## src/rtl/sync_fifo_pkg.sv

```systemverilog
`default_nettype none
// ============================================================================
// Module      : sync_fifo_pkg
// Description : Width helpers shared by the flagged synchronous FIFO.
// Revision    : 1.0 - initial release
// ============================================================================
package sync_fifo_pkg;

    function automatic int cnt_w(input int depth);
        return $clog2(depth + 1);
    endfunction

    // A two-entry FIFO still needs a one-bit pointer.
    function automatic int ptr_w(input int depth);
        return (depth <= 2) ? 1 : $clog2(depth);
    endfunction

endpackage
`default_nettype wire

```

## src/rtl/fifo_mem.sv

```systemverilog
`default_nettype none
// ============================================================================
// Module      : fifo_mem
// Description : DATA_W x DEPTH register array, one write port, async read.
// Revision    : 1.0 - initial release
// ============================================================================
module fifo_mem #(
    parameter int DATA_W = 8,
    parameter int DEPTH  = 16,
    parameter int PTR_W  = 4
) (
    input  logic              clk,
    input  logic              i_wr_en,
    input  logic [PTR_W-1:0]  i_wr_addr,
    input  logic [DATA_W-1:0] i_wr_data,
    input  logic [PTR_W-1:0]  i_rd_addr,
    output logic [DATA_W-1:0] o_rd_data
);

    logic [DATA_W-1:0] r_mem [DEPTH];

    always_ff @(posedge clk) begin
        if (i_wr_en) begin
            r_mem[i_wr_addr] <= i_wr_data;
        end
    end

    assign o_rd_data = r_mem[i_rd_addr];

endmodule
`default_nettype wire

```

## src/rtl/sync_fifo_flags.sv

```systemverilog
`default_nettype none
// ============================================================================
// Module      : sync_fifo_flags
// Description : Single-clock FIFO with any depth, fill count, threshold flags,
//               sticky error flags and selectable FWFT / registered read.
// Revision    : 1.0 - initial release
// ============================================================================
module sync_fifo_flags
    import sync_fifo_pkg::*;
#(
    parameter int DATA_W    = 8,
    parameter int DEPTH     = 16,
    parameter int AF_THRESH = DEPTH - 1,
    parameter int AE_THRESH = 1,
    parameter int FWFT      = 0
) (
    input  logic                      clk,
    input  logic                      reset,
    input  logic                      push_i,
    input  logic [DATA_W-1:0]         push_data_i,
    input  logic                      pop_i,
    output logic [DATA_W-1:0]         pop_data_o,
    output logic                      full_o,
    output logic                      empty_o,
    output logic                      almost_full_o,
    output logic                      almost_empty_o,
    output logic [cnt_w(DEPTH)-1:0]   count_o,
    output logic                      overflow_o,
    output logic                      underflow_o,
    input  logic                      clr_err_i
);

    localparam int c_cnt_w = cnt_w(DEPTH);
    localparam int c_ptr_w = ptr_w(DEPTH);

    localparam logic [c_cnt_w-1:0] c_full_cnt = c_cnt_w'(DEPTH);
    localparam logic [c_cnt_w-1:0] c_af_cnt   = c_cnt_w'(AF_THRESH);
    localparam logic [c_cnt_w-1:0] c_ae_cnt   = c_cnt_w'(AE_THRESH);
    localparam logic [c_ptr_w-1:0] c_last_ptr = c_ptr_w'(DEPTH - 1);

    logic [c_ptr_w-1:0] r_wr_ptr;
    logic [c_ptr_w-1:0] r_rd_ptr;
    logic [c_cnt_w-1:0] r_count;
    logic [c_cnt_w-1:0] w_count_nxt;
    logic               r_full;
    logic               r_empty;
    logic               r_af;
    logic               r_ae;
    logic               r_ovf;
    logic               r_unf;
    logic               w_push_acc;
    logic               w_pop_acc;
    logic [DATA_W-1:0]  w_rd_data;

    // A push into a full FIFO is accepted only when a pop frees the slot.
    assign w_pop_acc  = pop_i & ~r_empty;
    assign w_push_acc = push_i & (~r_full | w_pop_acc);

    always_comb begin
        w_count_nxt = r_count;
        if (w_push_acc && !w_pop_acc) begin
            w_count_nxt = r_count + 1'b1;
        end else if (!w_push_acc && w_pop_acc) begin
            w_count_nxt = r_count - 1'b1;
        end
    end

    always_ff @(posedge clk) begin
        if (reset) begin
            r_wr_ptr <= '0;
            r_rd_ptr <= '0;
            r_count  <= '0;
            r_full   <= 1'b0;
            r_empty  <= 1'b1;
            r_af     <= 1'b0;
            r_ae     <= 1'b1;
            r_ovf    <= 1'b0;
            r_unf    <= 1'b0;
        end else begin
            if (w_push_acc) begin
                r_wr_ptr <= (r_wr_ptr == c_last_ptr) ? '0 : r_wr_ptr + 1'b1;
            end
            if (w_pop_acc) begin
                r_rd_ptr <= (r_rd_ptr == c_last_ptr) ? '0 : r_rd_ptr + 1'b1;
            end
            r_count <= w_count_nxt;
            r_full  <= (w_count_nxt == c_full_cnt);
            r_empty <= (w_count_nxt == '0);
            r_af    <= (w_count_nxt >= c_af_cnt);
            r_ae    <= (w_count_nxt <= c_ae_cnt);
            // A fresh error in the same cycle as a clear keeps the flag set.
            if (push_i && !w_push_acc) begin
                r_ovf <= 1'b1;
            end else if (clr_err_i) begin
                r_ovf <= 1'b0;
            end
            if (pop_i && !w_pop_acc) begin
                r_unf <= 1'b1;
            end else if (clr_err_i) begin
                r_unf <= 1'b0;
            end
        end
    end

    fifo_mem #(
        .DATA_W (DATA_W),
        .DEPTH  (DEPTH),
        .PTR_W  (c_ptr_w)
    ) u_mem (
        .clk       (clk),
        .i_wr_en   (w_push_acc),
        .i_wr_addr (r_wr_ptr),
        .i_wr_data (push_data_i),
        .i_rd_addr (r_rd_ptr),
        .o_rd_data (w_rd_data)
    );

    generate
        if (FWFT != 0) begin : g_fwft
            assign pop_data_o = r_empty ? '0 : w_rd_data;
        end else begin : g_reg_read
            logic [DATA_W-1:0] r_pop_data;
            always_ff @(posedge clk) begin
                if (reset) begin
                    r_pop_data <= '0;
                end else if (w_pop_acc) begin
                    r_pop_data <= w_rd_data;
                end
            end
            assign pop_data_o = r_pop_data;
        end
    endgenerate

    assign full_o         = r_full;
    assign empty_o        = r_empty;
    assign almost_full_o  = r_af;
    assign almost_empty_o = r_ae;
    assign count_o        = r_count;
    assign overflow_o     = r_ovf;
    assign underflow_o    = r_unf;

endmodule
`default_nettype wire
```

## config.mk

```make
export PLATFORM = asap7
export DESIGN_NAME = sync_fifo_flags
export DESIGN_NICKNAME = d
export VERILOG_FILES = /design/src/rtl/sync_fifo_pkg.sv /design/src/rtl/fifo_mem.sv /design/src/rtl/sync_fifo_flags.sv
export SDC_FILE = /design/constraint.sdc
export NUM_CORES = 1
export LEC_CHECK = 0
export ABC_AREA = 1
export BUFFER_PORTS_ARGS = -buffer_cell BUFx2_ASAP7_75t_R
export CAP_MARGIN = 20
export CORE_UTILIZATION = 55
export CORNER = BC
export DETAILED_ROUTE_END_ITERATION = 10
export PLACE_DENSITY_LB_ADDON = 0.15
export SLEW_MARGIN = 0
export SYNTH_ARGS = -nofsm -noshare
export SYNTH_HDL_FRONTEND = slang
export SYNTH_SLANG_ARGS = --single-unit
```

## constraint.sdc

```tcl
# times in ps, capacitances in fF
create_clock -name clk -period 320 [get_ports clk]
set_input_delay 48 -clock clk [delete_from_list [all_inputs] [get_ports clk]]
set_output_delay 48 -clock clk [all_outputs]
set_load 1 [all_outputs]
```

==> reports/qor.csv, run 1 <==
metric,value,unit
final WL,2.06,mm
Least-Margin Pin Slew,178,ps
M2 wire length,822,um
length of the first detailed-routing pass in iterations,2,
Filler Cell Count,1003,
Final Util,0.597,
maximum clock frequency,4.60,GHz
CTS buffer count,17,
CP max stage cell,DFFHQNx2,
CTS Sinks,155,
Crit. End Element,flop,
Post-CTS Setup Inserts,0,
hold path cells,3,
drt via density,7.19,
syn_area_per_cell,0.127,um2
Yosys top cell area share,0.415,
largest net degree at the start of global routing,83,
max incr delay on CP,44,ps
CTS tree,done,
Slew HR,0.443,
GRT Util Overall,0.0982,
Power Density,18300,nW/um2
worst path arrival time,270,ps
worst path required time,372,ps
wire per inst,2.11,um
CP startpoint,r_rd_ptr[0]$_SDFFE_PP0P_,
Die Y,16.1,um
HP Class,input pin to flop,
Tcrit/Tclk final,0.680,
I/O pins,32,
port bufs,31,
clk root buf,BUFx4,
DRC violations left,0,
Synth Register Bits,155,
run status,"complete, no violations",
CP cell instances,"INVx1, BUFx6f, AO21x1, AO21x1, AOI21x1, OAI21x1, AOI21x1",
share of layout cells above drive strength 1,0.221,
Core ar.,193,um2
Worst VDD drop,0.00543,V
# hold bufs at CTS,0,
asr flop ratio synth,0,
multi-input combinational cell area,54.7,um2
Final setup viols,0,
Setup Crit Path Kind,flop to flop,
sequential area share after synthesis,0.415,
CTS max path bufs,2,
"top cells by area, synth","DFFHQNx1 41%, AO21x1 14%, NAND2x1 7.6%",
Layout area overhead,5.94,%
syn_nets,873,
M4 WL,147,um
crit path max fanout,32,
Starting Density,0.564,
P_leak,0.0743,uW
drt initial violations,144,
Max Slew Vio Count,0,
Die X,16.1,um
clock period minus worst slack,218,ps
Final Skew,4.76,ps
RSZ-0062 raised after global routing,no,
Hold EP,overflow_o$_SDFFE_PP0P_,
Die Area,259,um2
Commonest cells post-synth,"174 x AO21x1, 155 x DFFHQNx1, 95 x NAND2x1, 87 x INVx1, 85 x NOR2x1",
worst r2r dst,pop_data_o[0]$_SDFFE_PP0P_,
cell with the most instances after synthesis,AO21x1,
min-delay src,clr_err_i,
largest area contributor in the netlist,DFFHQNx1,
Synth cell types,26,
Nets,876,
H-tree depth,4,
Routed Antenna Nets,0,
ant diodes,0,
Worst setup SP type,flop,
cts repair resizes,0,
Design Power,2120,uW
RR Startpoint,r_rd_ptr[0]$_SDFFE_PP0P_,
sequential cell area,45.2,um2
global-route wire length before repair,3.27,mm
FP Rows,51,
WL M3,1.06,mm
DP HPWL,1.35,mm
clk slew on worst S/H paths,12,ps
vias in the first global route,6542,
worst skew pair latency,64,ps
synth warn,1,
Max-Cap Viols,0,
Congestion Overflow GR,0,
R2R setup slack,102,ps
TNS Setup,0,ps
Mapped Area,109,um2
Worst Reg-to-Reg Cells,7,
"Top FF cell, synth",DFFHQNx1,
Vias,7027,
Fin. Hold Viols,0,
RD Place Congestion,0.538,
cell count after synthesis,860,
[layer usage]
metal  share of wire  track usage  vias to the layer above
M1                 -            -                     2810
M2              0.40        0.225                     3868
M3              0.51        0.207                      312
M4             0.071       0.0229                       37
M5             0.016       0.0200                        0
M6                 0            0                        0
M7                 0            0                        -
[worst max path at each step]
stage                                   to
3_3_place_gp   u_mem.r_mem[5][6]$_DFFE_PP_
3_5_place_dp   u_mem.r_mem[5][6]$_DFFE_PP_
5_1_grt         pop_data_o[0]$_SDFFE_PP0P_
2_1_floorplan  u_mem.r_mem[1][3]$_DFFE_PP_
6_report        pop_data_o[0]$_SDFFE_PP0P_
4_1_cts         pop_data_o[0]$_SDFFE_PP0P_
[power breakdown]
part / internal [uW] / total [uW] / switching (uW) / leakage, uW
clock: 445 / 740 / 295 / 0.00513
sequential: 868 / 914 / 46.4 / 0.0224
combinational: 205 / 463 / 258 / 0.0468
[cells in the final DEF (no fill, tap or decap), drive strengths merged]
cell type,synthesis,routed
NAND2,111,111
BUF,54,61
INV,92,100
NOR2,86,86
AND2,9,9
OAI22,8,8
DFFHQN,155,155
OAI21,22,22
AO21,183,183
NAND3,4,4
AND3,8,8
OA21,75,75
OR4,1,1
XOR2,2,2
AOI21,47,47
AOI211,1,1
OR2,1,1
NOR3,1,1
[sequential cells by signal, summed over array words and instances, names as in the netlist]
name            flops
u_mem.r_mem       128
pop_data_o          8
count_o             5
r_rd_ptr            4
r_wr_ptr            4
almost_empty_o      1
almost_full_o       1
empty_o             1
full_o              1
overflow_o          1
underflow_o         1
[stage by stage]
step	hold slack [ps]	instance area, um2	std cells	setup WS (ps)
6_report	6.81	116	977	102
5_1_grt	5.05	116	977	97.2
4_1_cts	5.09	116	977	106
3_5_place_dp	34.5	110	946	103
3_3_place_gp	34.2	110	946	106
2_1_floorplan	33.4	109	860	128
[cell families after synthesis]
family	count (synthesis)	share of synthesized area
flip-flops	155	0.415
AO/OA/AOI/OAI	336	0.304
XOR/XNOR	2	0.00294
AND/OR/NAND/NOR	221	0.194
buffers and inverters	146	0.0838
[layout make-up]
type                    count  area share
multi-input cells         559       0.473
flip-flops and latches    155       0.391
clock buffers              23      0.0424
inverters                  92      0.0357
repair buffers             38      0.0259
well taps                 102      0.0258
clock inverters             8     0.00530
[critical path, delay by kind of cell (launching register included)]
family	cells	cell delay [ps]
AOI/OAI and AO/OA	5	76
buffers and inverters	2	74
DFF	1	44
Power figures use the tool's default switching activity.
==> inputs of run 2 (changes only) <==
==> constraint.sdc (replaced) <==
# times in ps, capacitances in fF
create_clock -name clk -period 210 [get_ports clk]
set_input_delay 31.5 -clock clk [delete_from_list [all_inputs] [get_ports clk]]
set_output_delay 31.5 -clock clk [all_outputs]
set_load 1 [all_outputs]
==> reports/qor.csv, run 2 (synthesis gave the netlist of run 1 again) <==
metric,value,unit,change
Die Y,16.1,um,unchanged
Max-Cap Viols,0,,unchanged
Setup Crit Path Kind,flop to flop,,
cts repair resizes,0,,unchanged
run status,"complete, no violations",,
vias in the first global route,6728,,+2.8%
max FFs per register,128,,unchanged
Slew HR,0.575,,+0.132
share of layout cells above drive strength 1,0.235,,+0.0140
final std cells w/o fill,993,,+1.6%
drt initial violations,142,,-1.4%
"commonest non-fill, non-tap cells in the layout","174 x AO21x1, 154 x DFFHQNx1, 95 x NAND2x1",,
Tcrit/Tclk final,0.981,,+0.301
TNS Setup,0,ps,unchanged
Filler Cell Count,1005,,+0.20%
Fin. Hold Viols,0,,unchanged
CP cell instances,"NAND2x2, AO21x2, OR4x2, NOR2x2, NAND2x1, OAI21x1",,
largest net degree at the start of global routing,57,,-31%
FP Rows,51,,unchanged
Final WS setup,3.98,ps,-98.5 ps
Layout area overhead,7.30,%,
RD Place Congestion,0.545,,+1.3%
clk root buf,BUFx4,,
Setup WS pre-CTS,11.6,ps,-91.9 ps
Reg power frac,0.429,,-0.003
I/O pins,32,,unchanged
CP max stage cell,DFFHQNx1,,
Top reg by flops,u_mem.r_mem,,
M4 WL,165,um,+12%
clk slew on worst S/H paths,12,ps,about the same
Worst setup SP type,flop,,
wire per inst,2.05,um,-3.0%
final WL,2.03,mm,-1.4%
Final setup viols,0,,unchanged
Power Density,27800,nW/um2,+52%
"most common cell after layout, fill and taps aside",AO21x1,,
H-tree depth,4,,unchanged
Worst VDD drop,0.0103,V,+90%
CTS max path bufs,2,,unchanged
max incr delay on CP,48,ps,+4 ps
RSZ-0062 raised after global routing,no,,
CTS Sinks,155,,unchanged
CTS buffer count,17,,unchanged
Core ar.,193,um2,unchanged
worst path arrival time,254,ps,-16 ps
M2 wire length,764,um,-7.1%
DRC violations left,0,,unchanged
Die X,16.1,um,unchanged
DP HPWL,1.35,mm,about the same
Psw,910,uW,+52%
Vias,7099,,+1.0%
sequential cell area,45.2,um2,unchanged
Crit. End Element,flop,,
Post-Place Cells,953,,+0.74%
Max Slew Vio Count,0,,unchanged
Least-Margin Pin Slew,136,ps,-42.4 ps
crit path max fanout,16,,-50%
length of the first detailed-routing pass in iterations,4,,+2
multi-input combinational cell area,54.7,um2,unchanged
Final Util,0.605,,+0.00769
clock power share,0.351,,+0.002
worst skew pair latency,63,ps,about the same
ant diodes,0,,unchanged
Post-CTS Setup Inserts,0,,unchanged
Comb pwr share,0.220,,about the same
Net Sw Frac,0.280,,-0.00299
CTS tree,done,,
Die Area,259,um2,unchanged
Congestion Overflow GR,0,,unchanged
Routed Antenna Nets,0,,unchanged
drt via density,7.15,,-0.60%
maximum clock frequency,4.85,GHz,+5.6%
Int Power,2340,uW,+54%
clock period minus worst slack,206,ps,-11.5 ps
Nets,893,,+1.9%
P_leak,0.0758,uW,+2.0%
HP Class,input pin to flop,,
Starting Density,0.564,,unchanged
port bufs,31,,unchanged
Final Skew,3.95,ps,-0.804 ps
global-route wire length before repair,3.28,mm,+0.18%
worst path required time,258,ps,-114 ps
# hold bufs at CTS,7,,+7
WL M3,1.08,mm,+1.8%
GRT Util Overall,0.0977,,-0.000541
[run 2: cell count changes in the layout (fill, tap and decap cells not counted), sizes merged]
cell / change
INV: -1
BUF: +17
[run 2: worst paths after layout]
| check | start | to | slack, ps | cells past startpoint |
|---|---|---|---|---|
| min reg2reg | u_mem.r_mem[15][0]$_DFFE_PP_ | u_mem.r_mem[15][0]$_DFFE_PP_ | 35 | 1 |
| max | empty_o$_SDFF_PP1_ | u_mem.r_mem[15][5]$_DFFE_PP_ | 4 | 6 |
| min | clr_err_i | overflow_o$_SDFFE_PP0P_ | 2 | 4 |
| max reg2reg | empty_o$_SDFF_PP1_ | u_mem.r_mem[15][5]$_DFFE_PP_ | 4 | 6 |
[run 2: worst max-delay path, delay by kind of cell, from the launching register on]
kind / cells / cell delay [ps]
and+or+nand+nor: 4 / 101
DFF: 1 / 48
AOI/OAI and AO/OA: 2 / 35
[run 2: metrics by stage]
step | hold slack [ps] | power [uW] | instance area [um2]
floorplan | 33.4 | 2050 | 109
global placement | 34.2 | 2130 | 111
detailed placement | 34.5 | 2140 | 111
CTS | 0.512 | 3250 | 117
global route | 0.00627 | 3330 | 117
finish | 2.42 | 3250 | 117
[run 2: power groups by stage]
stage                     Sequential, uW  Combinational, uW  Clock (uW)
after floorplan                     1420                625           0
after global placement              1430                700           0
after detailed placement            1430                708           0
after CTS                           1400                714        1150
after global routing                1400                748        1180
final                               1390                715        1140
[run 2: layout make-up]
class                      instances  area share
clock inverter                     7     0.00499
timing repair buffer              55      0.0375
multi-input combinational        559       0.467
clock buffer                      23      0.0429
tap                              102      0.0254
sequential                       155       0.386
inverter                          92      0.0353
[run 2: layer usage]
| layer | part of all wire | vias up | global-route usage |
|---|---|---|---|
| M1 | - | 2843 | - |
| M2 | 0.38 | 3918 | 0.216 |
| M3 | 0.53 | 315 | 0.214 |
| M4 | 0.081 | 23 | 0.0242 |
| M5 | 0.012 | 0 | 0.0161 |
| M6 | 0 | 0 | 0 |
| M7 | 0 | - | 0 |
==> inputs of run 3 (changes only) <==
--- a/config.mk
+++ b/config.mk
@@ -8,6 +8,7 @@
 export ABC_AREA = 1
 export BUFFER_PORTS_ARGS = -buffer_cell BUFx2_ASAP7_75t_R
 export CAP_MARGIN = 20
+export CORE_MARGIN = 1.2
 export CORE_UTILIZATION = 55
 export CORNER = BC
 export DETAILED_ROUTE_END_ITERATION = 10
==> reports/qor.csv, run 3 (synthesis gave the netlist of run 1 again) <==
metric,value,unit,change
wire per inst,2.09,um,+2.2%
Setup Crit Path Kind,flop to flop,,
I/O pins,32,,unchanged
CP cell instances,"BUFx24, AO21x1, AO21x1, AOI21x1, OAI21x1, AOI21x1",,
drt initial violations,157,,+11%
R2R setup slack,8,ps,+5 ps
clk slew on worst S/H paths,12,ps,about the same
worst skew pair latency,62,ps,about the same
final WL,2.09,mm,+2.7%
vias in the first global route,6746,,+0.27%
min-delay src,clr_err_i,,
M4 Use GR,0.0256,,+0.00139
port bufs,31,,unchanged
FP Rows,51,,unchanged
Worst setup SP type,flop,,
RD Place Congestion,0.560,,+2.9%
"most common cell after layout, fill and taps aside",AO21x1,,
DRC violations left,0,,unchanged
Hold EP,overflow_o$_SDFFE_PP0P_,,
Post-CTS Setup Inserts,0,,unchanged
P_leak,0.0773,uW,+2.0%
Die X,16.5,um,+2.5%
Tcrit/Tclk final,0.960,,-0.0215
Post-Place Cells,957,,+0.42%
H-tree depth,4,,unchanged
HP Class,input pin to flop,,
CP Buf/Inv Count,1,,+1
GRT Util Overall,0.0967,,-0.000986
ant diodes,0,,unchanged
CTS tree,done,,
CTS max path bufs,2,,unchanged
"commonest non-fill, non-tap cells in the layout","174 x AO21x1, 154 x DFFHQNx1, 95 x NAND2x1",,
Fin. Hold Viols,0,,unchanged
max incr delay on CP,47,ps,about the same
Routed Antenna Nets,0,,unchanged
Max-Cap Viols,0,,unchanged
CTS buffer count,17,,unchanged
Starting Density,0.566,,+0.00218
Congestion Overflow GR,0,,unchanged
RSZ-0062 raised after global routing,no,,
DP HPWL,1.40,mm,+3.3%
crit path max fanout,82,,+66
global-route wire length before repair,3.33,mm,+1.6%
hold path cells,4,,unchanged
length of the first detailed-routing pass in iterations,4,,unchanged
worst path required time,262,ps,+4 ps
gr busiest metal,M2,,
Worst VDD drop,0.00835,V,-19%
crit-path leading delay family,compound AO/OA/AOI/OAI gates,,
final std cells w/o fill,997,,+0.40%
Slew HR,0.596,,+0.0204
M3 GRT Util,0.202,,-0.0115
run status,"complete, no violations",,
clk root buf,BUFx4,,
clock period minus worst slack,202,ps,-4.51 ps
maximum clock frequency,4.96,GHz,+2.2%
max FFs per register,128,,unchanged
Layout area overhead,8.51,%,
CTS Sinks,155,,unchanged
Die Area,272,um2,+5.0%
CP max stage cell,DFFHQNx2,,
Max Slew Vio Count,0,,unchanged
Worst Reg-to-Reg Cells,6,,unchanged
Top reg by flops,u_mem.r_mem,,
drt via density,7.15,,about the same
TNS Setup,0,ps,unchanged
dpl cell area,111,um2,+0.63%
Vias,7128,,+0.41%
worst r2r dst,pop_data_o[3]$_SDFFE_PP0P_,,
share of layout cells above drive strength 1,0.240,,+0.00566
Design Power,3360,uW,+3.5%
Least-Margin Pin Slew,129,ps,-6.52 ps
Die Y,16.5,um,+2.5%
Power Density,28400,nW/um2,+2.3%
GR Util M2,0.219,,+0.00328
Core ar.,193,um2,-0.38%
worst path arrival time,254,ps,about the same
post-route cell area,118,um2,+1.1%
largest net degree at the start of global routing,83,,+46%
Crit. End Element,flop,,
Final Skew,4.16,ps,+0.208 ps
RR Startpoint,r_rd_ptr[0]$_SDFFE_PP0P_,,
Final setup viols,0,,unchanged
Nets,896,,+0.34%
-- run 3: cell types whose count changed in the layout (fill, tap and decap cells not counted), moves of 2 or more --
cell    previous run  this run
BUFx12             3         6
BUFx2             42        40
BUFx3             11        14
NOR2x1            85        83
NOR2x2             1         3
-- run 3: power breakdown --
part / switching, uW / internal, uW
sequential: 71.3 / 1320
combinational: 401 / 334
clock: 444 / 791
total: 917 / 2450
-- run 3: how the worst max path moves through the flow --
stage                     depth (start not counted)  slack, ps                      from                            to
after floorplan                                   8         18        empty_o$_SDFF_PP1_   u_mem.r_mem[1][3]$_DFFE_PP_
after global placement                            9          8        empty_o$_SDFF_PP1_            empty_o$_SDFF_PP1_
after detailed placement                          9          3        empty_o$_SDFF_PP1_            empty_o$_SDFF_PP1_
after CTS                                         9          6        empty_o$_SDFF_PP1_     almost_empty_o$_SDFF_PP1_
after global routing                              6          4        empty_o$_SDFF_PP1_  u_mem.r_mem[15][3]$_DFFE_PP_
final                                             6          8  r_rd_ptr[0]$_SDFFE_PP0P_    pop_data_o[3]$_SDFFE_PP0P_
-- run 3: cell type report --
class	count	area (um2)
Fill cell	1012	74.3
Multi-Input combinational cell	559	54.8
Sequential cell	155	45.2
Clock buffer	26	5.76
Timing Repair Buffer	58	5.02
Inverter	92	4.13
Tap cell	102	2.97
Clock inverter	5	0.408
-- run 3: worst register-to-register path: stages (launching register included) --
cell      delay, ps
DFFHQNx2         47
BUFx24           25
AO21x1           68
AO21x1           20
AOI21x1          11
OAI21x1          11
AOI21x1          11
-- run 3: repair_timing --
item                       CTS  global route
hold endpoints to repair    59             0
setup endpoints to repair    0            14
hold buffers                 9             0
resized for setup            0             2
-- run 3: per-stage QoR --
step | utilization | hold slack (ps) | worst slack [ps]
after floorplan | - | 33.4 | 17.8
after global placement | 0.578 | 34.2 | 8.18
after detailed placement | 0.578 | 34.5 | 2.89
after CTS | 0.614 | 1.17 | 6.21
after global routing | 0.614 | 0.112 | 3.53
final | 0.614 | 2.37 | 8.49
-- run 3: layer usage --
metal	vias up	routed length (um)
M6	0	0
M7	-	0
M1	2850	-
M4	35	173
M3	340	1050
M2	3903	835
M5	0	28
